This run uses the IHP SG13G2 PDK with a modified .lib file. The gates' delay, capacitance and power values were changed, so the results differ from those of the original IHP SG13G2. The other PDK files (.lef, .gds, wire RC) are unchanged.

`src/rtl/mem_stage_pkg.sv`:
```
// rtl/mem_stage_pkg.sv - encodings, register types and store-lane helpers for mem_access
package mem_stage_pkg;

   localparam logic [1:0] SIZE_BYTE = 2'b00;
   localparam logic [1:0] SIZE_HALF = 2'b01;
   localparam logic [1:0] SIZE_WORD = 2'b10;

   localparam logic [1:0] JK_NONE   = 2'b00;
   localparam logic [1:0] JK_BRANCH = 2'b01;
   localparam logic [1:0] JK_JAL    = 2'b10;
   localparam logic [1:0] JK_JALR   = 2'b11;

   localparam int ACK_TIMEOUT_DEF = 255;

   typedef enum logic {ST_IDLE, ST_ERR_DRAIN} state_t;

   typedef struct packed {
      logic        valid;
      logic [31:0] alu;
      logic [31:0] rdata1;
      logic [31:0] rdata2;
      logic [31:0] imm;
      logic [31:0] pc;
      logic [4:0]  rd;
      logic        reg_wen;
      logic        mem_read;
      logic        mem_write;
      logic [1:0]  size;
      logic        is_unsigned;
      logic [1:0]  jump_kind;
   } s_reg_t;

   typedef struct packed {
      logic        valid;
      logic [4:0]  rd;
      logic        wren;
      logic [31:0] data;
      logic        misalign;
      logic        bus_err;
   } w_reg_t;

   // Reserved size 2'b11 behaves as a word everywhere.
   function automatic logic is_aligned(input logic [1:0] size, input logic [1:0] off);
      case (size)
         SIZE_BYTE: is_aligned = 1'b1;
         SIZE_HALF: is_aligned = ~off[0];
         default:   is_aligned = (off == 2'b00);
      endcase
   endfunction

   function automatic logic [3:0] lane_be(input logic [1:0] size, input logic [1:0] off);
      case (size)
         SIZE_BYTE: lane_be = 4'b0001 << off;
         SIZE_HALF: lane_be = 4'b0011 << off;
         default:   lane_be = 4'b1111;
      endcase
   endfunction

   function automatic logic [31:0] lane_wdata(input logic [1:0] size, input logic [31:0] data);
      case (size)
         SIZE_BYTE: lane_wdata = {4{data[7:0]}};
         SIZE_HALF: lane_wdata = {2{data[15:0]}};
         default:   lane_wdata = data;
      endcase
   endfunction

endpackage

```
`src/rtl/load_align.sv`:
```
// rtl/load_align.sv - selects the addressed byte/half of a read word and extends it to 32 bits
module load_align
   import mem_stage_pkg::*;
(
   input  logic [31:0] rdata,
   input  logic [1:0]  off,
   input  logic [1:0]  size,
   input  logic        is_unsigned,
   output logic [31:0] data
);

   logic [7:0]  b;
   logic [15:0] h;

   always_comb begin
      case (off)
         2'd0:    b = rdata[7:0];
         2'd1:    b = rdata[15:8];
         2'd2:    b = rdata[23:16];
         default: b = rdata[31:24];
      endcase
      h = off[1] ? rdata[31:16] : rdata[15:0];
      case (size)
         SIZE_BYTE: data = {{24{b[7] & ~is_unsigned}}, b};
         SIZE_HALF: data = {{16{h[15] & ~is_unsigned}}, h};
         default:   data = rdata;
      endcase
   end

endmodule

```
`src/rtl/mem_access.sv`:
```
// rtl/mem_access.sv - pipeline memory-access stage with variable-latency data-memory handshake
module mem_access
   import mem_stage_pkg::*;
#(
   parameter int ACK_TIMEOUT = ACK_TIMEOUT_DEF,
   parameter int TMO_W       = 8
)
(
   input  logic        clk,
   input  logic        rst,
   input  logic        in_valid,
   input  logic [31:0] ALU_result,
   input  logic [31:0] Rdata1,
   input  logic [31:0] Rdata2,
   input  logic [31:0] imm32,
   input  logic [31:0] PC,
   input  logic [4:0]  Rd_Exec,
   input  logic        reg_wEn_Exec,
   input  logic        mem_read,
   input  logic        mem_write,
   input  logic [1:0]  mem_size,
   input  logic        mem_unsigned,
   input  logic [1:0]  jump_kind,
   output logic        stall,
   output logic        jump_flag,
   output logic [31:0] jump_target_PC,
   output logic        dmem_req,
   output logic        dmem_we,
   output logic [31:0] dmem_addr,
   output logic [31:0] dmem_wdata,
   output logic [3:0]  dmem_be,
   input  logic        dmem_ack,
   input  logic [31:0] dmem_rdata,
   output logic        wb_valid,
   output logic [4:0]  Rd_Mem,
   output logic        wrEn_Mem,
   output logic [31:0] Data_mem_Mem,
   output logic        misalign_exc,
   output logic        bus_err
);

   s_reg_t           s_q, s_in;
   w_reg_t           w_q;
   state_t           state_q, state_d;
   logic [TMO_W-1:0] tmo_cnt_q;
   logic             memop, aligned, wait_ack, timeout, taken;
   logic [31:0]      load_data;

   assign s_in = '{valid: in_valid, alu: ALU_result, rdata1: Rdata1, rdata2: Rdata2,
                   imm: imm32, pc: PC, rd: Rd_Exec, reg_wen: reg_wEn_Exec,
                   mem_read: mem_read, mem_write: mem_write, size: mem_size,
                   is_unsigned: mem_unsigned, jump_kind: jump_kind};

   assign memop    = s_q.valid & (s_q.mem_read | s_q.mem_write);
   assign aligned  = is_aligned(s_q.size, s_q.alu[1:0]);
   assign dmem_req = memop & aligned & (state_q == ST_IDLE);
   assign wait_ack = dmem_req & ~dmem_ack;
   assign stall    = wait_ack;
   assign timeout  = wait_ack & (tmo_cnt_q == TMO_W'(ACK_TIMEOUT - 1));

   assign dmem_we    = dmem_req & s_q.mem_write;
   assign dmem_addr  = {s_q.alu[31:2], 2'b00};
   assign dmem_be    = !memop ? 4'b0000 :
                       s_q.mem_write ? lane_be(s_q.size, s_q.alu[1:0]) : 4'b1111;
   assign dmem_wdata = s_q.mem_write ? lane_wdata(s_q.size, s_q.rdata2) : 32'd0;

   load_align u_load_align (
      .rdata       (dmem_rdata),
      .off         (s_q.alu[1:0]),
      .size        (s_q.size),
      .is_unsigned (s_q.is_unsigned),
      .data        (load_data)
   );

   always_comb begin
      taken          = 1'b0;
      jump_target_PC = s_q.pc + s_q.imm;
      case (s_q.jump_kind)
         JK_BRANCH: taken = s_q.alu[0];
         JK_JAL:    taken = 1'b1;
         JK_JALR: begin
            taken          = 1'b1;
            jump_target_PC = (s_q.rdata1 + s_q.imm) & ~32'd1;
         end
         default: ;
      endcase
   end

   assign jump_flag = s_q.valid & taken;

   always_comb begin
      state_d = state_q;
      case (state_q)
         ST_IDLE:      if (timeout) state_d = ST_ERR_DRAIN;
         ST_ERR_DRAIN: state_d = ST_IDLE;
         default:      state_d = ST_IDLE;
      endcase
   end

   always_ff @(posedge clk or posedge rst) begin
      if (rst) begin
         state_q   <= ST_IDLE;
         tmo_cnt_q <= '0;
         s_q       <= '0;
         w_q       <= '0;
      end else begin
         state_q <= state_d;

         if (wait_ack && !timeout)
            tmo_cnt_q <= tmo_cnt_q + 1'b1;
         else if (dmem_ack || timeout)
            tmo_cnt_q <= '0;

         if (!stall)
            s_q <= s_in;

         // Exception flags live for exactly one cycle, whatever happens to W.
         w_q.misalign <= 1'b0;
         w_q.bus_err  <= 1'b0;

         if (timeout) begin
            w_q.valid   <= 1'b1;
            w_q.rd      <= s_q.rd;
            w_q.wren    <= 1'b0;
            w_q.data    <= s_q.alu;
            w_q.bus_err <= 1'b1;
         end else if (state_q == ST_ERR_DRAIN) begin
            // The errored instruction already retired into W; let S advance past it.
            w_q.valid <= 1'b0;
            w_q.wren  <= 1'b0;
         end else if (!stall) begin
            if (!s_q.valid) begin
               w_q.valid <= 1'b0;
               w_q.wren  <= 1'b0;
            end else begin
               w_q.valid <= 1'b1;
               w_q.rd    <= s_q.rd;
               w_q.data  <= s_q.alu;
               if (memop && !aligned) begin
                  w_q.wren     <= 1'b0;
                  w_q.misalign <= 1'b1;
               end else if (s_q.mem_write) begin
                  w_q.wren <= 1'b0;
               end else if (s_q.mem_read) begin
                  w_q.data <= load_data;
                  w_q.wren <= s_q.reg_wen & (|s_q.rd);
               end else begin
                  w_q.wren <= s_q.reg_wen & (|s_q.rd);
               end
            end
         end
      end
   end

   assign wb_valid     = w_q.valid;
   assign Rd_Mem       = w_q.rd;
   assign wrEn_Mem     = w_q.wren;
   assign Data_mem_Mem = w_q.data;
   assign misalign_exc = w_q.misalign;
   assign bus_err      = w_q.bus_err;

endmodule

```
`config.mk`:
```
export PLATFORM = ihp-sg13g2
export DESIGN_NAME = mem_access
export DESIGN_NICKNAME = d
export VERILOG_FILES = /design/src/rtl/mem_stage_pkg.sv /design/src/rtl/load_align.sv /design/src/rtl/mem_access.sv
export SDC_FILE = /design/constraint.sdc
export NUM_CORES = 1
export LEC_CHECK = 0
export BUFFER_PORTS_ARGS = -buffer_cell sg13g2_buf_2
export CAP_MARGIN = 10
export CORE_ASPECT_RATIO = 1.1
export CORE_MARGIN = 30
export CORE_UTILIZATION = 43
export CTS_CLUSTER_DIAMETER = 40
export DETAILED_ROUTE_END_ITERATION = 12
export HOLD_SLACK_MARGIN = 0.02
export LIB_FILES = /design/modified/sg13g2_stdcell_typ_1p20V_25C.lib
export PLACE_DENSITY = 0.69
export SETUP_SLACK_MARGIN = 0.2
export SLEW_MARGIN = 25
export SYNTH_ARGS = -nofsm -noshare
export SYNTH_HDL_FRONTEND = slang
export SYNTH_SLANG_ARGS = --single-unit
```
`constraint.sdc`:
```
create_clock -name clk -period 6.6 [get_ports clk]
set_clock_uncertainty 0.05 [all_clocks]
set_input_delay 0.66 -clock clk [delete_from_list [all_inputs] [get_ports clk]]
set_output_delay 0.66 -clock clk [all_outputs]
set_load 0.005 [all_outputs]
```
`ihp-sg13g2_excerpts/config.mk`:
```
# From ihp-sg13g2/config.mk (excerpt)
# A value set with ?= is a default, which the design's own settings replace.
export DONT_USE_CELLS += \
sg13g2_lgcp_1 \
sg13g2_sighold \
sg13g2_slgcp_1 \
sg13g2_dfrbp_2
export IO_PLACER_V ?= Metal2
export IO_PLACER_H ?= Metal3
export CORE_MARGIN ?= 17.5
export PLACE_DENSITY ?= 0.65
export MIN_ROUTING_LAYER    ?= Metal2
export MAX_ROUTING_LAYER    ?= Metal5
```
`ihp-sg13g2_excerpts/tech.lef`:
```
# From ihp-sg13g2/lef/sg13g2_tech.lef (excerpt)
LAYER Metal1
  TYPE ROUTING ;
  DIRECTION HORIZONTAL ;
  PITCH 0.42 ;
  WIDTH 0.16 ;
END Metal1
LAYER Metal2
  TYPE ROUTING ;
  DIRECTION VERTICAL ;
  PITCH 0.48 ;
  WIDTH 0.20 ;
END Metal2
LAYER Metal3
  TYPE ROUTING ;
  DIRECTION HORIZONTAL ;
  PITCH 0.42 ;
  WIDTH 0.20 ;
END Metal3
LAYER Metal4
  TYPE ROUTING ;
  DIRECTION VERTICAL ;
  PITCH 0.48 ;
  WIDTH 0.20 ;
END Metal4
LAYER Metal5
  TYPE ROUTING ;
  DIRECTION HORIZONTAL ;
  PITCH 0.42 ;
  WIDTH 0.20 ;
END Metal5
# From ihp-sg13g2/lef/sg13g2_stdcell.lef (excerpt)
SITE CoreSite
  CLASS CORE ;
  SIZE 0.48 BY 3.78 ;
END CoreSite
```
`ihp-sg13g2_excerpts/setRC.tcl`:
```
# From ihp-sg13g2/setRC.tcl (excerpt)
# Resistance in kohm and capacitance in pF, per um of wire. Final timing uses extracted values instead.
set_layer_rc -layer Metal2 -resistance 2.53519E-03 -capacitance 1.69121E-04
set_layer_rc -layer Metal3 -resistance 1.54329E-03 -capacitance 1.82832E-04
set_layer_rc -layer Metal4 -resistance 6.31424E-04 -capacitance 1.66454E-04
set_layer_rc -layer Metal5 -resistance 6.84051E-04 -capacitance 8.57431E-05
set_wire_rc -signal -resistance 2.07259E-03 -capacitance 1.73072E-04
set_wire_rc -clock -resistance 2.48603E-03 -capacitance 1.44812E-04
```
`ihp-sg13g2_excerpts/modified/cells.lib`:
```
/* Modified .lib (not the original IHP SG13G2 values) */
/* An excerpt, not the whole library; the values are the modified ones that the flow read. It holds,
   for a selection of cell families, the type with the most instances after synthesis of the first
   run. It also covers part of the worst setup path after synthesis of the first run. Some of that
   path's arcs have their delay table, with only the index points near the path's slews and loads.
   Of an arc's conditions, only those that set its delay on the path are kept. The other tables are
   samples, cut to their first index points. Everything else is left out. */
/* /design/modified/sg13g2_stdcell_typ_1p20V_25C.lib (modified) */
library (sg13g2_stdcell_typ_1p20V_25C) {
  delay_model : table_lookup;
  capacitive_load_unit (1,pf);
  leakage_power_unit : "1pW";
  time_unit : "1ns";
  voltage_unit : "1V";
  nom_voltage : 1.2;
  power_lut_template (POWER_7x7ds1) {
    variable_1 : input_transition_time;
    variable_2 : total_output_net_capacitance;
  }
  lu_table_template (TIMING_DELAY_7x7ds1) {
    variable_1 : input_net_transition;
    variable_2 : total_output_net_capacitance;
  }
  power_lut_template (passive_POWER_7x1ds1) {
    variable_1 : input_transition_time;
  }
  cell (sg13g2_a21o_1) {
    area : 12.7008;
    pin (X) {
      direction : "output";
      function : "((A1*A2)+B1)";
      max_capacitance : 0.3;
      timing () {
        related_pin : "B1";
        timing_sense : positive_unate;
        timing_type : combinational;
        when : "(A1 * !A2)";
        cell_rise (TIMING_DELAY_7x7ds1) {
          index_1 ("0.0186, 0.0966");
          index_2 ("0.001, 0.0234");
          values ( \
            "0.0486624, 0.109647", \
            "0.0799927, 0.142413" \
          );
        }
      }
    }
    pin (A1) {
      direction : "input";
      capacitance : 0.0033698;
      rise_capacitance : 0.00336038;
      fall_capacitance : 0.00337924;
    }
    pin (A2) {
      direction : "input";
      capacitance : 0.0034811;
      rise_capacitance : 0.00353572;
      fall_capacitance : 0.00342647;
    }
    pin (B1) {
      direction : "input";
      capacitance : 0.00326322;
      rise_capacitance : 0.00334299;
      fall_capacitance : 0.00318346;
    }
  }
  cell (sg13g2_a21oi_1) {
    area : 9.072;
    cell_leakage_power : 145.386;
    pin (Y) {
      direction : "output";
      function : "!((A1*A2)+B1)";
      max_capacitance : 0.3;
      internal_power () {
        related_pin : "B1";
        rise_power (POWER_7x7ds1) {
          index_1 ("0.0186, 0.0966");
          index_2 ("0.001, 0.0234");
          values ( \
            "0.00205045, 0.00245955", \
            "0.0019961, 0.00223201" \
          );
        }
      }
    }
    pin (A1) {
      direction : "input";
      capacitance : 0.00373726;
      rise_capacitance : 0.00370254;
      fall_capacitance : 0.00377198;
    }
    pin (A2) {
      direction : "input";
      capacitance : 0.00378137;
      rise_capacitance : 0.00383882;
      fall_capacitance : 0.00372392;
    }
    pin (B1) {
      direction : "input";
      capacitance : 0.00356908;
      rise_capacitance : 0.00365651;
      fall_capacitance : 0.00348166;
    }
  }
  cell (sg13g2_and2_1) {
    area : 9.072;
    cell_leakage_power : 265.587;
    pin (X) {
      direction : "output";
      function : "(A*B)";
      max_capacitance : 0.3;
    }
    pin (A) {
      direction : "input";
      capacitance : 0.00269511;
      rise_capacitance : 0.00269703;
      fall_capacitance : 0.00269318;
    }
    pin (B) {
      direction : "input";
      capacitance : 0.00268829;
      rise_capacitance : 0.00274487;
      fall_capacitance : 0.0026317;
    }
  }
  cell (sg13g2_and4_1) {
    area : 14.5152;
    pin (X) {
      direction : "output";
      function : "(A*B*C*D)";
      max_capacitance : 0.3;
      timing () {
        related_pin : "C";
        timing_sense : positive_unate;
        timing_type : combinational;
        cell_fall (TIMING_DELAY_7x7ds1) {
          index_1 ("0.0186, 0.0966");
          index_2 ("0.001, 0.0234, 0.039");
          values ( \
            "0.0919636, 0.165815, 0.210173", \
            "0.140768, 0.21559, 0.260111" \
          );
        }
      }
    }
    pin (A) {
      direction : "input";
      capacitance : 0.00251196;
      rise_capacitance : 0.00249778;
      fall_capacitance : 0.00252613;
    }
    pin (B) {
      direction : "input";
      capacitance : 0.00264554;
      rise_capacitance : 0.00268208;
      fall_capacitance : 0.00260899;
    }
    pin (C) {
      direction : "input";
      capacitance : 0.00264066;
      rise_capacitance : 0.00268707;
      fall_capacitance : 0.00259425;
    }
    pin (D) {
      direction : "input";
      capacitance : 0.0026491;
      rise_capacitance : 0.00270551;
      fall_capacitance : 0.00259268;
    }
  }
  cell (sg13g2_buf_1) {
    area : 7.2576;
    cell_leakage_power : 138.999;
    pin (X) {
      direction : "output";
      function : "A";
      max_capacitance : 0.3;
    }
    pin (A) {
      direction : "input";
      capacitance : 0.00301031;
      rise_capacitance : 0.00304933;
      fall_capacitance : 0.00297129;
    }
  }
  cell (sg13g2_buf_8) {
    area : 23.5872;
    pin (X) {
      direction : "output";
      function : "A";
      max_capacitance : 2.4;
      timing () {
        related_pin : "A";
        timing_sense : positive_unate;
        timing_type : combinational;
        cell_rise (TIMING_DELAY_7x7ds1) {
          index_1 ("0.0186, 0.0966");
          index_2 ("0.001, 0.1872, 0.312");
          values ( \
            "0.079336, 0.18277, 0.245061", \
            "0.133023, 0.238127, 0.300206" \
          );
        }
      }
    }
    pin (A) {
      direction : "input";
      capacitance : 0.0113925;
      rise_capacitance : 0.0115828;
      fall_capacitance : 0.0112022;
    }
  }
  cell (sg13g2_dfrbpq_1) {
    area : 48.9888;
    cell_leakage_power : 1077.19;
    pin (Q) {
      direction : "output";
      function : "IQ";
      max_capacitance : 0.3;
      timing () {
        related_pin : "CLK";
        timing_sense : non_unate;
        timing_type : rising_edge;
        cell_fall (TIMING_DELAY_7x7ds1) {
          index_1 ("0.0186, 0.0966, 0.174");
          index_2 ("0.001, 0.0234");
          values ( \
            "0.206742, 0.280218", \
            "0.257138, 0.330783", \
            "0.291017, 0.364623" \
          );
        }
      }
    }
    pin (CLK) {
      direction : "input";
      capacitance : 0.00307434;
      rise_capacitance : 0.00329598;
      fall_capacitance : 0.00281577;
      internal_power () {
        rise_power (passive_POWER_7x1ds1) {
          index_1 ("0.0186, 0.0966");
          values ( \
            "0.00718042, 0.00692933" \
          );
        }
      }
    }
    pin (D) {
      direction : "input";
      capacitance : 0.00157578;
      rise_capacitance : 0.00156458;
      fall_capacitance : 0.00158699;
    }
    pin (RESET_B) {
      direction : "input";
      capacitance : 0.00564619;
      rise_capacitance : 0.00565721;
      fall_capacitance : 0.005637;
    }
    ff (IQ,IQN) {
      clear : "RESET_B'";
      clocked_on : "CLK";
      next_state : "D";
    }
  }
  cell (sg13g2_inv_1) {
    area : 5.4432;
    cell_leakage_power : 75.6038;
    pin (Y) {
      direction : "output";
      function : "!(A)";
      max_capacitance : 0.3;
      timing () {
        related_pin : "A";
        timing_sense : negative_unate;
        timing_type : combinational;
        cell_rise (TIMING_DELAY_7x7ds1) {
          index_1 ("0.0186, 0.0966, 0.174");
          index_2 ("0.001, 0.0234, 0.039");
          values ( \
            "0.0263228, 0.108668, 0.164015", \
            "0.0509868, 0.163045, 0.220598", \
            "0.0633079, 0.206118, 0.270383" \
          );
        }
      }
    }
    pin (A) {
      direction : "input";
      capacitance : 0.00358431;
      rise_capacitance : 0.003649;
      fall_capacitance : 0.00351964;
    }
  }
  cell (sg13g2_mux2_1) {
    area : 18.144;
    cell_leakage_power : 310.387;
    pin (X) {
      direction : "output";
      function : "(!S*A0)+(S*A1)";
      max_capacitance : 0.3;
      timing () {
        related_pin : "A0";
        timing_sense : positive_unate;
        timing_type : combinational;
        cell_rise (TIMING_DELAY_7x7ds1) {
          index_1 ("0.0186, 0.0966");
          index_2 ("0.001, 0.0234, 0.039");
          values ( \
            "0.0754296, 0.142855, 0.185236", \
            "0.109336, 0.177079, 0.219553" \
          );
        }
      }
      internal_power () {
        related_pin : "S";
        rise_power (POWER_7x7ds1) {
          index_1 ("0.0186, 0.0966, 0.174");
          index_2 ("0.001, 0.0234");
          values ( \
            "0.00853216, 0.00888993", \
            "0.0084463, 0.00878593", \
            "0.00841698, 0.00869005" \
          );
        }
      }
    }
    pin (A0) {
      direction : "input";
      capacitance : 0.00286397;
      rise_capacitance : 0.0029077;
      fall_capacitance : 0.00282022;
    }
    pin (A1) {
      direction : "input";
      capacitance : 0.00297115;
      rise_capacitance : 0.00301471;
      fall_capacitance : 0.00292759;
    }
    pin (S) {
      direction : "input";
      capacitance : 0.00520182;
      rise_capacitance : 0.00524949;
      fall_capacitance : 0.00515415;
    }
  }
  cell (sg13g2_nand2_1) {
    area : 7.2576;
    cell_leakage_power : 108.869;
    pin (Y) {
      direction : "output";
      function : "!(A*B)";
      max_capacitance : 0.3;
      timing () {
        related_pin : "A";
        timing_sense : negative_unate;
        timing_type : combinational;
        cell_rise (TIMING_DELAY_7x7ds1) {
          index_1 ("0.0186, 0.0966");
          index_2 ("0.001, 0.0234");
          values ( \
            "0.0297606, 0.113787", \
            "0.0572543, 0.169662" \
          );
        }
      }
    }
    pin (A) {
      direction : "input";
      capacitance : 0.00386715;
      rise_capacitance : 0.00392304;
      fall_capacitance : 0.00381125;
    }
    pin (B) {
      direction : "input";
      capacitance : 0.00399068;
      rise_capacitance : 0.00414868;
      fall_capacitance : 0.00383267;
    }
  }
  cell (sg13g2_nor2_1) {
    area : 7.2576;
    cell_leakage_power : 167.505;
    pin (Y) {
      direction : "output";
      function : "!(A+B)";
      max_capacitance : 0.3;
      timing () {
        related_pin : "A";
        timing_sense : negative_unate;
        timing_type : combinational;
        cell_rise (TIMING_DELAY_7x7ds1) {
          index_1 ("0.0186, 0.0966");
          index_2 ("0.001, 0.0234");
          values ( \
            "0.0650192, 0.268021", \
            "0.101696, 0.316262" \
          );
        }
      }
    }
    pin (A) {
      direction : "input";
      capacitance : 0.00377044;
      rise_capacitance : 0.0037351;
      fall_capacitance : 0.00380578;
    }
    pin (B) {
      direction : "input";
      capacitance : 0.00361963;
      rise_capacitance : 0.00371103;
      fall_capacitance : 0.00352822;
    }
  }
  cell (sg13g2_o21ai_1) {
    area : 9.072;
    cell_leakage_power : 151.968;
    pin (Y) {
      direction : "output";
      function : "!((A1+A2)*B1)";
      max_capacitance : 0.3;
      timing () {
        related_pin : "A2";
        timing_sense : negative_unate;
        timing_type : combinational;
        cell_fall (TIMING_DELAY_7x7ds1) {
          index_1 ("0.0966, 0.174, 0.3294");
          index_2 ("0.001, 0.0234");
          values ( \
            "0.0857149, 0.231175", \
            "0.103122, 0.270783", \
            "0.123713, 0.334566" \
          );
        }
      }
    }
    pin (A1) {
      direction : "input";
      capacitance : 0.00323669;
      rise_capacitance : 0.00332561;
      fall_capacitance : 0.00314776;
    }
    pin (A2) {
      direction : "input";
      capacitance : 0.00320698;
      rise_capacitance : 0.00338644;
      fall_capacitance : 0.00302751;
    }
    pin (B1) {
      direction : "input";
      capacitance : 0.00308124;
      rise_capacitance : 0.00316764;
      fall_capacitance : 0.00299485;
    }
  }
  cell (sg13g2_or2_1) {
    area : 9.072;
    cell_leakage_power : 194.173;
    pin (X) {
      direction : "output";
      function : "(A+B)";
      max_capacitance : 0.3;
    }
    pin (A) {
      direction : "input";
      capacitance : 0.00261688;
      rise_capacitance : 0.00260686;
      fall_capacitance : 0.00262688;
    }
    pin (B) {
      direction : "input";
      capacitance : 0.00243495;
      rise_capacitance : 0.0024899;
      fall_capacitance : 0.00237999;
    }
  }
  cell (sg13g2_or4_1) {
    area : 14.5152;
    pin (X) {
      direction : "output";
      function : "(A+B+C+D)";
      max_capacitance : 0.3;
      timing () {
        related_pin : "A";
        timing_sense : positive_unate;
        timing_type : combinational;
        cell_fall (TIMING_DELAY_7x7ds1) {
          index_1 ("0.0186, 0.0966, 0.174");
          index_2 ("0.001, 0.0234");
          values ( \
            "0.270171, 0.396273", \
            "0.30814, 0.434211", \
            "0.335529, 0.462508" \
          );
        }
      }
    }
    pin (A) {
      direction : "input";
      capacitance : 0.00274312;
      rise_capacitance : 0.00275708;
      fall_capacitance : 0.00272916;
    }
    pin (B) {
      direction : "input";
      capacitance : 0.00264698;
      rise_capacitance : 0.00268419;
      fall_capacitance : 0.00260978;
    }
    pin (C) {
      direction : "input";
      capacitance : 0.00261225;
      rise_capacitance : 0.00266629;
      fall_capacitance : 0.00255823;
    }
    pin (D) {
      direction : "input";
      capacitance : 0.00252523;
      rise_capacitance : 0.00263576;
      fall_capacitance : 0.00241469;
    }
  }
  cell (sg13g2_tielo) {
    area : 7.2576;
    cell_leakage_power : 90.8214;
    pin (L_LO) {
      direction : "output";
      function : "0";
    }
  }
  cell (sg13g2_xnor2_1) {
    area : 14.5152;
    cell_leakage_power : 350.581;
    pin (Y) {
      direction : "output";
      function : "!(A^B)";
      max_capacitance : 0.3;
      timing () {
        related_pin : "A";
        timing_sense : non_unate;
        timing_type : combinational;
        cell_rise (TIMING_DELAY_7x7ds1) {
          index_1 ("0.0186, 0.0966");
          index_2 ("0.001, 0.0234, 0.039");
          values ( \
            "0.0663632, 0.227426, 0.337143", \
            "0.0999641, 0.266671, 0.376832" \
          );
        }
      }
    }
    pin (A) {
      direction : "input";
      capacitance : 0.0053407;
      rise_capacitance : 0.00537223;
      fall_capacitance : 0.00530917;
    }
    pin (B) {
      direction : "input";
      capacitance : 0.00483389;
      rise_capacitance : 0.00485413;
      fall_capacitance : 0.00481366;
    }
  }
}
```
Results with the modified .lib:
Word-level counts from Yosys, hierarchy flattened
Cells that the tools add are included.
Widths: inputs -> output; s select.
{ "word_totals": {"inputBits": 209, "ff_bits": 224, "out_inout_bits": 145} }
{ "op_classes": {"mux": 32, "n_addsub": 3, "reduce_logical": 12, "eq_ne": 10, "bitwise_logic": 15, "shifts": 2} }
{ "op_table": {"columns": ["operator", "n"], "rows": [
  ["$mux 32", 5],
  ["$pmux 32 s2", 2],
  ["$mux 33", 2],
  ["$add 32x32->32", 2],
  ["$mux 40", 1],
  ["$mux 39", 1],
  ["$pmux 8 s3", 1],
  ["$mux 16", 1],
  ["$mux 8", 2],
  ["$and 1x1->1", 10],
  ["$mux 5", 2],
  ["$mux 1", 9],
  ["$add 8x1->8 const B", 1],
  ["$eq 8x8->1 const B", 1],
  ["$mux 4", 2],
  ["$pmux 4 s2", 1],
  ["$eq 2x1->1 const B", 3],
  ["$eq 2x2->1 const B", 3],
  ["$pmux 1 s2", 3],
  ["$reduce_or 5->1", 1],
  ["$logic_not 2->1", 2],
  ["$ne 2x1->1 const B", 2],
  ["$not 1->1", 4],
  ["$reduce_bool 2->1", 2],
  ["other kinds (9)", 11]
]} }

Logic depth before layout (Yosys ltp)
Gate-level depths: netlist of the first run.
{ "logic_depth": {"depth_word": 11, "mapped_depth": 16} }

Hierarchy
Synthesis of the first run repeated with hierarchy kept, for this count alone.
{ "hier_totals": {"cells_unflattened": 1430, "area_unflattened_um2": 24148.9} }
{ "modules_own_cells": {"columns": ["module", "area_each_um2", "n_inst", "cells_per_inst"], "rows": [
  ["mem_access", 22986.5, 1, 1305],
  ["load_align", 1162.4, 1, 125]
]} }

Worst setup path after synthesis of the first run
Ideal clock, no wire load.
{ "synth_timing": {"path_type": "flip-flop to output port", "start": "reg s_q[49] (netlist name)", "end": "out jump_target_PC[31]", "arrival_time_ns": 2.530, "t_required_ns": 5.890, "setup_slack_ns": 3.360, "stages_incl_launch_ff": 17, "path_cell_list": "dfrbpq_1 buf_16 nor2_1 nor3_2 a221oi_1 o21ai_1 a21o_1 buf_2 a21o_2 a21oi_2 a21o_1 buf_8 a22oi_1 or4_1 and4_1 nor3_1 o21ai_1"} }
{ "synth_via": {"elab_chain_len": 2} }
{ "synth_rtl": {"columns": ["item", "line", "text"], "rows": [
  ["start: declaration", "mem_access.sv:42", "s_reg_t s_q, s_in;"],
  ["start signal: assignment", "mem_access.sv:115", "s_q <= s_in;"],
  ["$add 32x32->32, on equally long branches", "mem_access.sv:77, mem_access.sv:83", null],
  ["$mux 32 (*)", "mem_access.sv:78", "case (s_q.jump_kind)"],
  ["end: declaration", "mem_access.sv:26", "output logic [31:0] jump_target_PC,"]
]} }
Mark *: on every way between the ends. The rest lies on a longest branch, timed or not.

Worst setup path in the final report of the first run
Ends and elaborated chain as after synthesis.

The excerpt's cells in the synthesized netlist of the first run
{ "synth_cell_usage": {"columns": ["cell_type", "n", "total_area_um2"], "rows": [
  ["dfrbpq_1", 223, 10924.5],
  ["mux2_1", 195, 3538.1],
  ["a21oi_1", 109, 988.8],
  ["nor2_1", 106, 769.3],
  ["o21ai_1", 100, 907.2],
  ["buf_1", 100, 725.8],
  ["nand2_1", 83, 602.4],
  ["inv_1", 65, 353.8],
  ["xnor2_1", 61, 885.4],
  ["and2_1", 46, 417.3],
  ["a21o_1", 34, 431.8],
  ["or2_1", 15, 136.1],
  ["buf_8", 6, 141.5],
  ["or4_1", 3, 43.5],
  ["and4_1", 1, 14.5],
  ["tielo", 1, 7.3],
  ["types not in the excerpt (22)", 284, 3253.4],
  ["all cells", 1432, 24140.8]
]} }

Worst setup path after synthesis of the first run, arc by arc
Ideal clock, no wire load.
{ "synth_launch": {"path_type": "flip-flop to output port", "launch_clk_at_ns": 0.0000} }
{ "synth_arcs": {"columns": ["cell_type", "arc", "edge_in_out", "input_slew_ns", "fanout", "output_load_pF", "cell_delay_ns", "out_arrival_ns"], "rows": [
  ["dfrbpq_1", "CLK->Q", "rise->fall", 0.0000, 1, 0.0223, 0.2645, 0.2645],
  ["buf_16", "A->X", "fall->fall", 0.1012, 9, 0.0358, 0.1533, 0.4178],
  ["nor2_1", "A->Y", "fall->rise", 0.0362, 1, 0.0071, 0.1289, 0.5467],
  ["nor3_2", "A->Y", "rise->fall", 0.1347, 3, 0.0110, 0.1287, 0.6754],
  ["a221oi_1", "B2->Y", "fall->rise", 0.0839, 1, 0.0034, 0.1407, 0.8161],
  ["o21ai_1", "A2->Y", "rise->fall", 0.1057, 4, 0.0126, 0.1646, 0.9807],
  ["a21o_1", "A1->X", "fall->fall", 0.1335, 1, 0.0034, 0.1275, 1.1082],
  ["buf_2", "A->X", "fall->fall", 0.0272, 5, 0.0182, 0.1253, 1.2335],
  ["a21o_2", "A2->X", "fall->fall", 0.0581, 3, 0.0149, 0.1522, 1.3857],
  ["a21oi_2", "A1->Y", "fall->rise", 0.0448, 2, 0.0064, 0.0618, 1.4476],
  ["a21o_1", "B1->X", "rise->rise", 0.0571, 1, 0.0116, 0.0933, 1.5409],
  ["buf_8", "A->X", "rise->rise", 0.0567, 7, 0.0270, 0.1201, 1.6610],
  ["a22oi_1", "A1->Y", "rise->fall", 0.0406, 2, 0.0065, 0.0712, 1.7322],
  ["or4_1", "A->X", "fall->fall", 0.0814, 3, 0.0102, 0.3524, 2.0845],
  ["and4_1", "C->X", "fall->fall", 0.0945, 2, 0.0065, 0.1579, 2.2424],
  ["nor3_1", "A->Y", "fall->rise", 0.0448, 1, 0.0034, 0.1652, 2.4077],
  ["o21ai_1", "A2->Y", "rise->fall", 0.1347, 1, 0.0050, 0.1222, 2.5299]
]} }
{ "synth_path_end": {"arrival_time_ns": 2.5299, "t_required_ns": 5.8900, "setup_slack_ns": 3.3601} }

Results with the modified .lib:
==> results of run 1 <==
critical path, cell delays in order, from the launching register on:
cell and delay, ns:
dfrbpq_1 0.31, buf_1 0.25, nor2_2 0.13, nor4_2 0.25, a22oi_1 0.17, o21ai_1 0.56
a21oi_2 0.19, o21ai_1 0.29, nand3_1 0.35, nand2_2 0.15, o21ai_1 0.14, mux2_1 0.17
nand2_1 0.08, or3_1 0.22, o21ai_1 0.07, buf_2 0.17
per-stage QoR:
step	hold WS (ns)	std cells	setup WS (ns)	cell area, um2
after floorplan	0.318	1433	2.76	24200
after global placement	0.331	1774	2.46	27000
after detailed placement	0.336	1774	2.40	27000
after CTS	0.238	1867	1.77	29900
after global routing	0.226	1867	1.39	29900
final	0.282	1867	1.83	29900
kinds of logic after synthesis:
group / after synthesis
and+or+nand+nor: 386
AOI/OAI and AO/OA: 336
DFF: 223
buffers and inverters: 206
muxes: 195
xor gates and xnor gates: 85
other: 1
cell usage after synthesis (5+ instances only):
cell      number
inv_1         65
o21ai_1      100
a21o_1        34
mux2_1       195
a21oi_2        5
a21oi_1      109
and2_1        46
nand2b_1      23
a221oi_1      44
nor2_2         6
buf_8          6
a22oi_1       43
buf_1        100
and3_1         6
xnor2_1       61
nor3_1        16
xor2_1        24
dfrbpq_1     223
nand3_1       28
buf_4          9
nor2_1       106
or2_1         15
nor2b_1       32
nand2_1       83
buf_2         25
registers in the layout (all words and copies together) (netlist names):
name	count
dmem_addr	30
s_q	144
Rd_Mem	5
wrEn_Mem	1
tmo_cnt_q	8
state_q	1
misalign_exc	1
wb_valid	1
Data_mem_Mem	32
cell type report:
class	count	area (um2)	share of cell area
Clock buffer	69	2670	0.0891
Inverter	65	356	0.0119
Timing Repair Buffer	482	4140	0.138
Multi-Input combinational cell	1002	11600	0.387
Clock inverter	24	221	0.00740
Sequential cell	223	10900	0.365
Tie cell	2	14.5	0.000485
layout by cell type (no fill, tap or decap), drive strengths merged, types with 4 or more instances in the layout:
| cell | count |
|---|---|
| nand4 | 4 |
| buf | 551 |
| and3 | 6 |
| nand2b | 23 |
| xnor2 | 61 |
| a22oi | 43 |
| or2 | 15 |
| a21oi | 114 |
| xor2 | 24 |
| nor3 | 19 |
| and2 | 46 |
| nand3 | 28 |
| nor2b | 34 |
| dfrbpq | 223 |
| inv | 89 |
| nor4 | 5 |
| or3 | 4 |
| nor2 | 112 |
| mux2 | 195 |
| nand2 | 84 |
| a221oi | 44 |
| o21ai | 100 |
| a21o | 35 |
final timing paths:
| path | endpoint | slack, ns | cells after the start |
|---|---|---|---|
| worst max register to register | s_q[48]$_DFFE_PP0N_ | 2.77 | 11 |
| worst min register to register | s_q[95]$_DFFE_PP0N_ | 0.35 | 1 |
| worst min-delay path | s_q[52]$_DFFE_PP0N_ | 0.28 | 2 |
| min in group asynchronous | Data_mem_Mem[15]$_DFFE_PP0P_ | 0.48 | 2 |
| worst max-delay path | jump_target_PC[31] | 1.83 | 15 |
| max in group asynchronous | s_q[19]$_DFFE_PP0N_ | 4.24 | 6 |
power groups by stage:
stage	sequential, mW	clock [mW]	combinational [mW]
CTS	1.37	2.00	0.746
detailed placement	1.39	0	0.741
finish	1.37	1.99	0.741
floorplan	1.35	0	0.478
global route	1.39	2.06	0.815
global placement	1.38	0	0.730
layer usage:
layer | track usage | wire length, um | up-vias
Metal5 | 0 | 12 | -
Metal4 | 0.000585 | 1290 | 2
Metal3 | 0.143 | 28000 | 242
Metal2 | 0.222 | 32800 | 5456
Metal1 | - | - | 5943
==> results.sh, run 1 <==
export IMPL_synth_xor_area_share=0.0511
export IMPL_synthSimpleGateAreaFrac=0.136
export IMPL_clk_pin_slew_ns=0.04
export IMPL_p_int_mw=2.95
export IMPL_max_slew_worst_pin_slew_ns=0.960
export IMPL_final_setup_tns_ns=0
export IMPL_yosys_warnings=1
export IMPL_vias=11600
export IMPL_vdd_drop_max_mv=4.62
export IMPL_synth_compound_area_frac=0.146
export IMPL_drtAntennaViolNets=0
export IMPL_fmaxAchievable_mhz=210
export IMPL_clock_latency_ns=0.55
export IMPL_pwr_share_seq=0.335
export IMPL_clk_path_buf_depth=3
export IMPL_routed_wirelength_um=62100
export IMPL_timing_critical_path_arrival_ns=4.06
export IMPL_grt_pass1_wl_um=90000
export IMPL_synthFlopType="dfrbpq_1"
export IMPL_start_kind="flop"
export IMPL_cp_end_kind="output port"
export IMPL_drc=0
export IMPL_total_power_mw=4.10
export IMPL_hold_class="input pin to flop"
export IMPL_yosys_cell_types_count=38
export IMPL_clkPwrFrac=0.485
export IMPL_grt_overflow=0
export IMPL_wl_per_cell_um=33.3
export IMPL_cts_root_buf="buf_8"
export IMPL_drt_iter0_markers=770
export IMPL_crit_path_max_fanout=6
export IMPL_r2r_start="s_q[4]$_DFFE_PP0N_"
export IMPL_status="completed"
export IMPL_firstDrtPassIters=5
export IMPL_ys_seq_area_frac=0.453
export IMPL_maxSlewViolCount=0
export IMPL_drive_gt1_frac=0.249
export IMPL_syn_inst=1432
export IMPL_critPathKind="flop to output port"
export IMPL_drv_cap=0
export IMPL_finalCoreUtilization=0.539
export IMPL_startpoint="s_q[49]$_DFFE_PP0N_"
export IMPL_ys_ff_latch=223
export IMPL_combPwrFrac=0.181
export IMPL_power_density_nw_per_um2=137
export IMPL_grt_pass1_vias=11900
export IMPL_relSlewSlack=0.617
export IMPL_yosys_area_top_type_share=0.453
export IMPL_pin_count=354
export IMPL_port_buffers=351
export IMPL_grt_max_degree=9
export IMPL_syn_cell_area_um2=24100
export IMPL_core_um2=55400
export IMPL_diodes=0
export IMPL_min_delay_start="imm32[7]"
export IMPL_setup_violations=0
export IMPL_cts_setup_buffers=0
export IMPL_row_count=65
export IMPL_postCtsHoldBufs=0
export IMPL_syn_area_per_cell_um2=16.9
export IMPL_required_ns=5.89
export IMPL_die_x_um=286
export IMPL_start_util=0.436
export IMPL_die_area_um2=88200
export IMPL_cellLeakagePower_nw=2850
export IMPL_tritoncts="built"
export IMPL_hold_viol=0
export IMPL_synth_comb_area_leader="multiplexers"
export IMPL_dieHeight_um=309
export IMPL_switching_share=0.281
export IMPL_tap_cells=0
export IMPL_nFillCells=2996
export IMPL_area_growth_pct=23.9
export IMPL_p_sw_mw=1.15
export IMPL_cts_resized=0
export IMPL_cts_sinks=223
export IMPL_via_per_inst=6.24
export IMPL_dp_hpwl_um=50900
export IMPL_globalplace_congestion=0.606
export IMPL_drv_fanout=0
export IMPL_period_needed_ns=4.77
export IMPL_yosys_area_top_type="dfrbpq_1"
export IMPL_synthMuxAreaShare=0.147
export IMPL_synthTopCellsByArea="dfrbpq_1 45%, mux2_1 15%, a21oi_1 4.1%"
export IMPL_track_usage=0.0895
export IMPL_ctsHtreeMaxLevel=3
export IMPL_finalCritPeriodShare=0.723
export IMPL_antenna_found_initial=0
export IMPL_rsz0062_at_grt="no"
export IMPL_finalNetCount=2039
export IMPL_cts_buffers=54
(Power assumes the default switching activity.)
==> run 2, diff against run 1 <==
--- a/config.mk
+++ b/config.mk
@@ -5,6 +5,7 @@
 export SDC_FILE = /design/constraint.sdc
 export NUM_CORES = 1
 export LEC_CHECK = 0
+export ABC_AREA = 1
 export BUFFER_PORTS_ARGS = -buffer_cell sg13g2_buf_2
 export CAP_MARGIN = 10
 export CORE_ASPECT_RATIO = 1.1
@@ -14,7 +15,7 @@
 export DETAILED_ROUTE_END_ITERATION = 12
 export HOLD_SLACK_MARGIN = 0.02
 export LIB_FILES = /design/modified/sg13g2_stdcell_typ_1p20V_25C.lib
-export PLACE_DENSITY = 0.69
+export PLACE_DENSITY = 0.7
 export SETUP_SLACK_MARGIN = 0.2
 export SLEW_MARGIN = 25
 export SYNTH_ARGS = -nofsm -noshare
==> constraint.sdc (replaced) <==
create_clock -name clk -period 4.1 [get_ports clk]
set_clock_uncertainty 0.05 [all_clocks]
set_input_delay 0.41 -clock clk [delete_from_list [all_inputs] [get_ports clk]]
set_output_delay 0.41 -clock clk [all_outputs]
set_load 0.005 [all_outputs]
Results with the modified .lib:
==> run 2 against run 1 <==
Effect of this change: the flow now finishes with violations (setup timing); total power rose by 71%; via count up 19%; synthesized cell count is 5.4% higher; clock power rose by 56%; core utilization increased by 8.8 points; sequential cell count stayed put; sequential power grew 64%; cell area increased by 12%; final cell count grew 27%; count of clock-buffer cells in the layout is 3 higher; wire length rose by 13%.
==> results.sh, run 2 <==
export IMPL_drc=0
export IMPL_start_kind="flop"
export IMPL_r2r_cells=11
export IMPL_timing_critical_path_arrival_ns=4.92
export IMPL_cp_top_family="buffers and inverters"
export IMPL_ys_top_cells_by_count="223 x dfrbpq_1, 185 x inv_1, 177 x nand2_1, 158 x nor2_1, 149 x a21oi_1"
export IMPL_drt_iter0_markers=887
export IMPL_r2r_end="s_q[68]$_DFFE_PP0N_"
export IMPL_syn_cell_area_um2=23300
export IMPL_drtAntennaViolNets=0
export IMPL_grt_overflow=0
export IMPL_fin_area_um2=33600
export IMPL_crit_path_frequent_cell="buf_1"
export IMPL_area_growth_pct=44.3
export IMPL_critPathKind="flop to output port"
export IMPL_grt_max_degree=9
export IMPL_crit_path_max_fanout=6
export IMPL_clk_pin_slew_ns=0.04
export IMPL_worst_path_largest_cell_delay_ns=0.32
export IMPL_dp_hpwl_um=51800
export IMPL_yosys_cell_types_count=30
export IMPL_required_ns=3.64
export IMPL_r2r_start="s_q[4]$_DFFE_PP0N_"
export IMPL_hold_class="input pin to flop"
export IMPL_relSlewSlack=0.687
export IMPL_routed_wirelength_um=70100
export IMPL_ys_seq_area_frac=0.469
export IMPL_synthFlopType="dfrbpq_1"
export IMPL_max_slew_worst_pin_slew_ns=0.786
export IMPL_diodes=0
export IMPL_hold_viol=0
export IMPL_yosys_cell_count_top_type="dfrbpq_1"
export IMPL_power_density_nw_per_um2=209
export IMPL_finalCritPeriodShare=1.31
export IMPL_instances_no_fill=2363
export IMPL_track_usage=0.102
export IMPL_dp_slack_ns=-0.254
export IMPL_vdd_drop_max_mv=6.99
export IMPL_syn_inst=1509
export IMPL_drv_fanout=0
export IMPL_status="finished, violations left"
export IMPL_tap_cells=0
export IMPL_placed_cells=1957
export IMPL_grt_pass1_wl_um=101000
export IMPL_cts_sinks=223
export IMPL_tritoncts="built"
export IMPL_die_x_um=282
export IMPL_ys_ff_latch=223
export IMPL_yosys_area_top_type="dfrbpq_1"
export IMPL_start_util=0.435
export IMPL_drv_cap=0
export IMPL_ctsHtreeMaxLevel=3
export IMPL_cellLeakagePower_nw=2390
export IMPL_period_needed_ns=5.38
export IMPL_cp_buffers_inverters=30
export IMPL_final_setup_tns_ns=-14.62
export IMPL_whs_ns=0.0519
export IMPL_cts_buffers=50
export IMPL_port_buffers=351
export IMPL_largest_register="s_q"
export IMPL_min_delay_path_depth=3
export IMPL_cts_root_buf="buf_8"
export IMPL_row_count=64
export IMPL_dieHeight_um=304
export IMPL_min_delay_start="PC[29]"
export IMPL_worst_path_max_delay_cell="dfrbpq_2"
export IMPL_ff2ff_setup_slack_ns=0.75
export IMPL_maxSlewViolCount=0
export IMPL_fmaxAchievable_mhz=186
export IMPL_rsz0062_at_grt="yes"
export IMPL_globalplace_congestion=0.609
export IMPL_firstDrtPassIters=7
export IMPL_finalNetCount=2536
export IMPL_vias=13800
export IMPL_wl_per_cell_um=29.7
export IMPL_final_common_cell="buf_2"
export IMPL_yosys_warnings=1
export IMPL_clk_path_buf_depth=3
export IMPL_yosys_area_top_type_share=0.469
export IMPL_die_area_um2=85700
export IMPL_setup_violations=19
export IMPL_cp_end_kind="output port"
export IMPL_largest_register_ffs=144
export IMPL_fin_ws_ns=-1.28
export IMPL_drive_gt1_frac=0.255
export IMPL_violations="setup timing"
export IMPL_synthTopCellsByArea="dfrbpq_1 47%, mux2_1 10%, a21oi_1 5.8%"
export IMPL_clock_latency_ns=0.54
export IMPL_hold_end="s_q[42]$_DFFE_PP0N_"
export IMPL_core_um2=53500
export IMPL_antenna_found_initial=0
export IMPL_pin_count=354
export IMPL_final_cell_mix="382 x buf_2, 349 x buf_1, 218 x dfrbpq_1, 183 x inv_1, 175 x nand2_1"
export IMPL_nFillCells=2617
export IMPL_grt_pass1_vias=13700
export IMPL_via_per_inst=5.84
export IMPL_syn_area_per_cell_um2=15.4
export IMPL_placed_cell_area_um2=27100
run 2: cell count changes in the layout (fill, tap and decap cells not counted), moves of 28 or more:
cell           before  now
buf_1             131  349
dlygate4sd3_1       0  137
inv_1              64  183
nand2_1            83  175
mux2_1            195  133
a21oi_2             5   53
nand2_2             1   49
nor2_1            106  150
a221oi_1           44    3
xnor2_1            61   20
and2_1             46    7
a21o_1             34    5
nor2b_1            32    4
run 2: worst max path at each step:
stage	startpoint	slack (ns)	endpoint	cells after the start
after floorplan	s_q[45]$_DFFE_PP0N_	0.25	jump_target_PC[31]	35
after global placement	s_q[46]$_DFFE_PP0N_	-0.12	jump_target_PC[30]	37
after detailed placement	s_q[47]$_DFFE_PP0N_	-0.25	jump_target_PC[30]	34
after CTS	s_q[47]$_DFFE_PP0N_	-0.67	jump_target_PC[30]	34
after global routing	s_q[47]$_DFFE_PP0N_	-1.66	jump_target_PC[4]	35
final	s_q[47]$_DFFE_PP0N_	-1.28	jump_target_PC[4]	35
run 2: routing by layer:
| metal | track usage | wire length (um) |
|---|---|---|
| Metal2 | 0.251 | 35800 |
| Metal3 | 0.160 | 29800 |
| Metal4 | 0.00715 | 4440 |
| Metal5 | 0 | 50 |
run 2: area by class of cell:
type	instances	area (um2)	area share
timing repair buffer	862	8210	0.244
clock inverter	16	131	0.00389
multi-input combinational	990	10500	0.314
sequential	223	10900	0.325
tie	2	14.5	0.000432
clock buffer	72	2650	0.0789
inverter	198	1120	0.0333
run 2: cells by family (layout without fill, tap and decap cells):
family / count (synthesis) / after routing / synth area share
AO/OA/AOI/OAI: 373 / 373 / 0.161
XOR/XNOR: 60 / 60 / 0.0374
buffers and inverters: 295 / 1148 / 0.0825
flip-flops: 223 / 223 / 0.469
multiplexers: 137 / 137 / 0.107
other: 1 / 2 / 0.000312
AND/OR/NAND/NOR: 420 / 420 / 0.142
run 2: worst register-to-register path, delay by kind of cell (launching register included):
kind | cells | stage delay (ns)
compound gates | 2 | 0.25
buf+inv | 6 | 1.93
flops | 1 | 0.36
mux | 1 | 0.23
simple gates | 2 | 0.39
run 2: where the power goes:
group	internal [mW]	switching, mW
combinational	0.748	0.938
clock	2.11	0.990
sequential	2.09	0.161
total	4.95	2.09
run 2: through the flow:
stage	util	power, mW
floorplan	-	3.03
global placement	0.506	3.60
detailed placement	0.506	3.62
CTS	0.615	6.93
global route	0.628	7.31
finish	0.628	7.04
run 2: what timing repair did:
item / 4_1_cts / 5_1_grt
setup endpoints to repair: 14 / 22
hold buffers: 106 / 31
gates resized for setup: 17 / 34
endpoints found under the hold margin: 106 / 31
setup buffers: 172 / 9
pin swaps: 14 / 18
==> run 3, diff against run 2 <==
--- a/config.mk
+++ b/config.mk
@@ -9,15 +9,16 @@
 export BUFFER_PORTS_ARGS = -buffer_cell sg13g2_buf_2
 export CAP_MARGIN = 10
 export CORE_ASPECT_RATIO = 1.1
-export CORE_MARGIN = 30
+export CORE_MARGIN = 20
 export CORE_UTILIZATION = 43
 export CTS_CLUSTER_DIAMETER = 40
 export DETAILED_ROUTE_END_ITERATION = 12
 export HOLD_SLACK_MARGIN = 0.02
 export LIB_FILES = /design/modified/sg13g2_stdcell_typ_1p20V_25C.lib
-export PLACE_DENSITY = 0.7
-export SETUP_SLACK_MARGIN = 0.2
+export PLACE_DENSITY = 0.69
+export SETUP_SLACK_MARGIN = 0.3
 export SLEW_MARGIN = 25
 export SYNTH_ARGS = -nofsm -noshare
 export SYNTH_HDL_FRONTEND = slang
+export SYNTH_HIERARCHICAL = 1
 export SYNTH_SLANG_ARGS = --single-unit
Results with the modified .lib:
==> run 3 against run 2 <==
Effect of this change: the flow still finishes with violations (setup timing); critical path depth rose by 1; synthesized area up 1.0%; register-to-register slack got worse by 0.08 ns; clock power up 2%; cell area decreased by 1.1%; total power down 1.8%; first-iteration DRC count decreased by 7.3%; worst setup slack worse by 0.092 ns; combinational power decreased by 9%.
==> results.sh, run 3 <==
export IMPL_grt_pass1_wl_um=93300
export IMPL_syn_inst=1503
export IMPL_hold_class="input pin to flop"
export IMPL_globalplace_congestion=0.601
export IMPL_wl_metal4_um=3570
export IMPL_yosys_area_top_type_share=0.465
export IMPL_maxSlewViolCount=0
export IMPL_drtAntennaViolNets=0
export IMPL_crit_path_max_fanout=3
export IMPL_syn_area_per_cell_um2=15.6
export IMPL_largest_register="s_q"
export IMPL_clock_latency_ns=0.55
export IMPL_synthTopCellsByArea="dfrbpq_1 46%, mux2_1 11%, a21oi_1 6.6%"
export IMPL_cp_end_kind="output port"
export IMPL_relSlewSlack=0.778
export IMPL_cts_root_buf="buf_8"
export IMPL_die_x_um=263
export IMPL_yosys_area_top_type="dfrbpq_1"
export IMPL_crit_path_frequent_cell="buf_1"
export IMPL_period_needed_ns=5.47
export IMPL_via_per_inst=5.71
export IMPL_track_usage=0.107
export IMPL_dp_slack_ns=-0.189
export IMPL_finalCoreUtilization=0.617
export IMPL_cts_sinks=223
export IMPL_ys_seq_area_frac=0.465
export IMPL_final_cell_mix="386 x buf_2, 297 x buf_1, 215 x dfrbpq_1, 180 x inv_1, 166 x nor2_1"
export IMPL_ys_top_cells_by_count="223 x dfrbpq_1, 186 x inv_1, 172 x a21oi_1, 169 x nor2_1, 142 x mux2_1"
export IMPL_setup_violations=16
export IMPL_wl_metal2_um=33700
export IMPL_pin_count=354
export IMPL_vdd_drop_max_mv=3.04
export IMPL_synthFlopType="dfrbpq_1"
export IMPL_port_buffers=351
export IMPL_nFillCells=2655
export IMPL_timing_critical_path_arrival_ns=5.01
export IMPL_core_um2=53900
export IMPL_tritoncts="built"
export IMPL_finalNetCount=2475
export IMPL_clk_path_buf_depth=3
export IMPL_antenna_found_initial=0
export IMPL_startpoint="s_q[46]$_DFFE_PP0N_"
export IMPL_yosys_cell_types_count=36
export IMPL_violations="setup timing"
export IMPL_power_density_nw_per_um2=208
export IMPL_drt_iter0_markers=822
export IMPL_drv_fanout=0
export IMPL_instances_no_fill=2301
export IMPL_finalCritPeriodShare=1.34
export IMPL_ctsHtreeMaxLevel=3
export IMPL_grt_overflow=0
export IMPL_critPathKind="flop to output port"
export IMPL_total_power_mw=6.91
export IMPL_cellLeakagePower_nw=2460
export IMPL_yosys_cell_count_top_type="dfrbpq_1"
export IMPL_die_area_um2=75000
export IMPL_ff2ff_setup_slack_ns=0.67
export IMPL_yosys_warnings=4
export IMPL_syn_cell_area_um2=23500
export IMPL_r2r_end="s_q[31]$_DFFE_PP0N_"
export IMPL_final_common_cell="buf_2"
export IMPL_required_ns=3.64
export IMPL_grt_pass1_vias=13000
export IMPL_whs_ns=0.0581
export IMPL_r2r_cells=13
export IMPL_worst_path_max_delay_cell="dfrbpq_2"
export IMPL_dp_hpwl_um=46800
export IMPL_drc=0
export IMPL_cts_buffers=53
export IMPL_placed_cells=1955
export IMPL_drv_cap=0
export IMPL_largest_register_ffs=144
export IMPL_tap_cells=0
export IMPL_drive_gt1_frac=0.275
export IMPL_vias=13100
export IMPL_start_kind="flop"
export IMPL_diodes=0
export IMPL_ys_ff_latch=223
export IMPL_hold_viol=0
export IMPL_top_layer="Metal5"
export IMPL_clk_pin_slew_ns=0.04
export IMPL_r2r_start="s_q[3]$_DFFE_PP0N_"
export IMPL_regArea_um2=10900
export IMPL_firstDrtPassIters=4
export IMPL_routed_wirelength_um=63800
export IMPL_multi_input_area_um2=10700
export IMPL_row_count=64
export IMPL_wl_metal3_um=26500
export IMPL_worst_path_largest_cell_delay_ns=0.27
export IMPL_fmaxAchievable_mhz=183
export IMPL_dieHeight_um=285
export IMPL_critPathCapture="jump_target_PC[1]"
export IMPL_wl_per_cell_um=27.7
export IMPL_grt_max_degree=9
export IMPL_start_util=0.436
export IMPL_rsz0062_at_grt="yes"
export IMPL_status="finished, violations left"
export IMPL_fin_ws_ns=-1.37
export IMPL_max_slew_worst_pin_slew_ns=0.558
export IMPL_area_growth_pct=41.3
[run 3: how the worst min path moves through the flow]
stage / slack, ns / depth (start not counted) / end / from
after floorplan: 0.31 / 2 / s_q[7]$_DFFE_PP0N_ / s_q[7]$_DFFE_PP0N_
after detailed placement: 0.34 / 1 / s_q[99]$_DFFE_PP0N_ / s_q[99]$_DFFE_PP0N_
after global routing: 0.01 / 2 / s_q[48]$_DFFE_PP0N_ / imm32[3]
after global placement: 0.33 / 2 / s_q[7]$_DFFE_PP0N_ / s_q[7]$_DFFE_PP0N_
final: 0.06 / 2 / s_q[138]$_DFFE_PP0N_ / Rdata1[29]
after CTS: 0.02 / 2 / s_q[107]$_DFFE_PP0N_ / Rdata2[30]
[run 3: logic make-up (layout without fill, tap and decap cells)]
kind of cell	after synthesis	in the layout	synth area share
flops	223	223	0.465
mux	148	148	0.115
xor+xnor	59	59	0.0364
simple gates	409	409	0.140
other cells	1	2	0.000309
buf+inv	291	1088	0.0827
compound gates	372	372	0.161
[run 3: where the power goes]
part	total (mW)	switching [mW]	internal [mW]
Clock	3.15	1.03	2.11
Sequential	2.23	0.156	2.08
Combinational	1.53	0.845	0.683
Total	6.91	2.04	4.87
[run 3: critical path, delay by kind of cell (launching register included)]
| family | cells | cell delay (ns) |
|---|---|---|
| AOI/OAI and AO/OA | 1 | 0.22 |
| xor gates and xnor gates | 1 | 0.12 |
| buffers and inverters | 32 | 3.71 |
| DFF | 1 | 0.27 |
| and+or+nand+nor | 2 | 0.15 |
[run 3: cell type report]
cell class | count | area share
tie cells | 2 | 0.000437
flip-flops and latches | 223 | 0.329
clock buffers | 67 | 0.0784
repair buffers | 803 | 0.230
multi-input cells | 988 | 0.322
inverters | 195 | 0.0330
clock inverters | 23 | 0.00644
[run 3: routing by layer]
layer | up-vias | track usage
Metal5 | - | 0
Metal4 | 6 | 0.00923
Metal3 | 462 | 0.159
Metal2 | 5982 | 0.275
Metal1 | 6678 | -
[run 3: per-stage QoR]
| stage | cell area [um2] | setup TNS (ns) |
|---|---|---|
| 6_report | 33200 | -10.75 |
| 5_1_grt | 33200 | -16.68 |
| 4_1_cts | 32500 | -5.59 |
| 3_5_place_dp | 27300 | -0.662 |
| 3_3_place_gp | 27300 | -0.220 |
| 2_1_floorplan | 23500 | 0 |
[run 3: timing repair]
item                                    CTS  global route
hold endpoints to repair                 86            34
gates resized for setup                  22            36
setup buffers                           131             5
endpoints found under the setup margin   14            84
pin swaps                                 8             2
hold buffers                             86            34
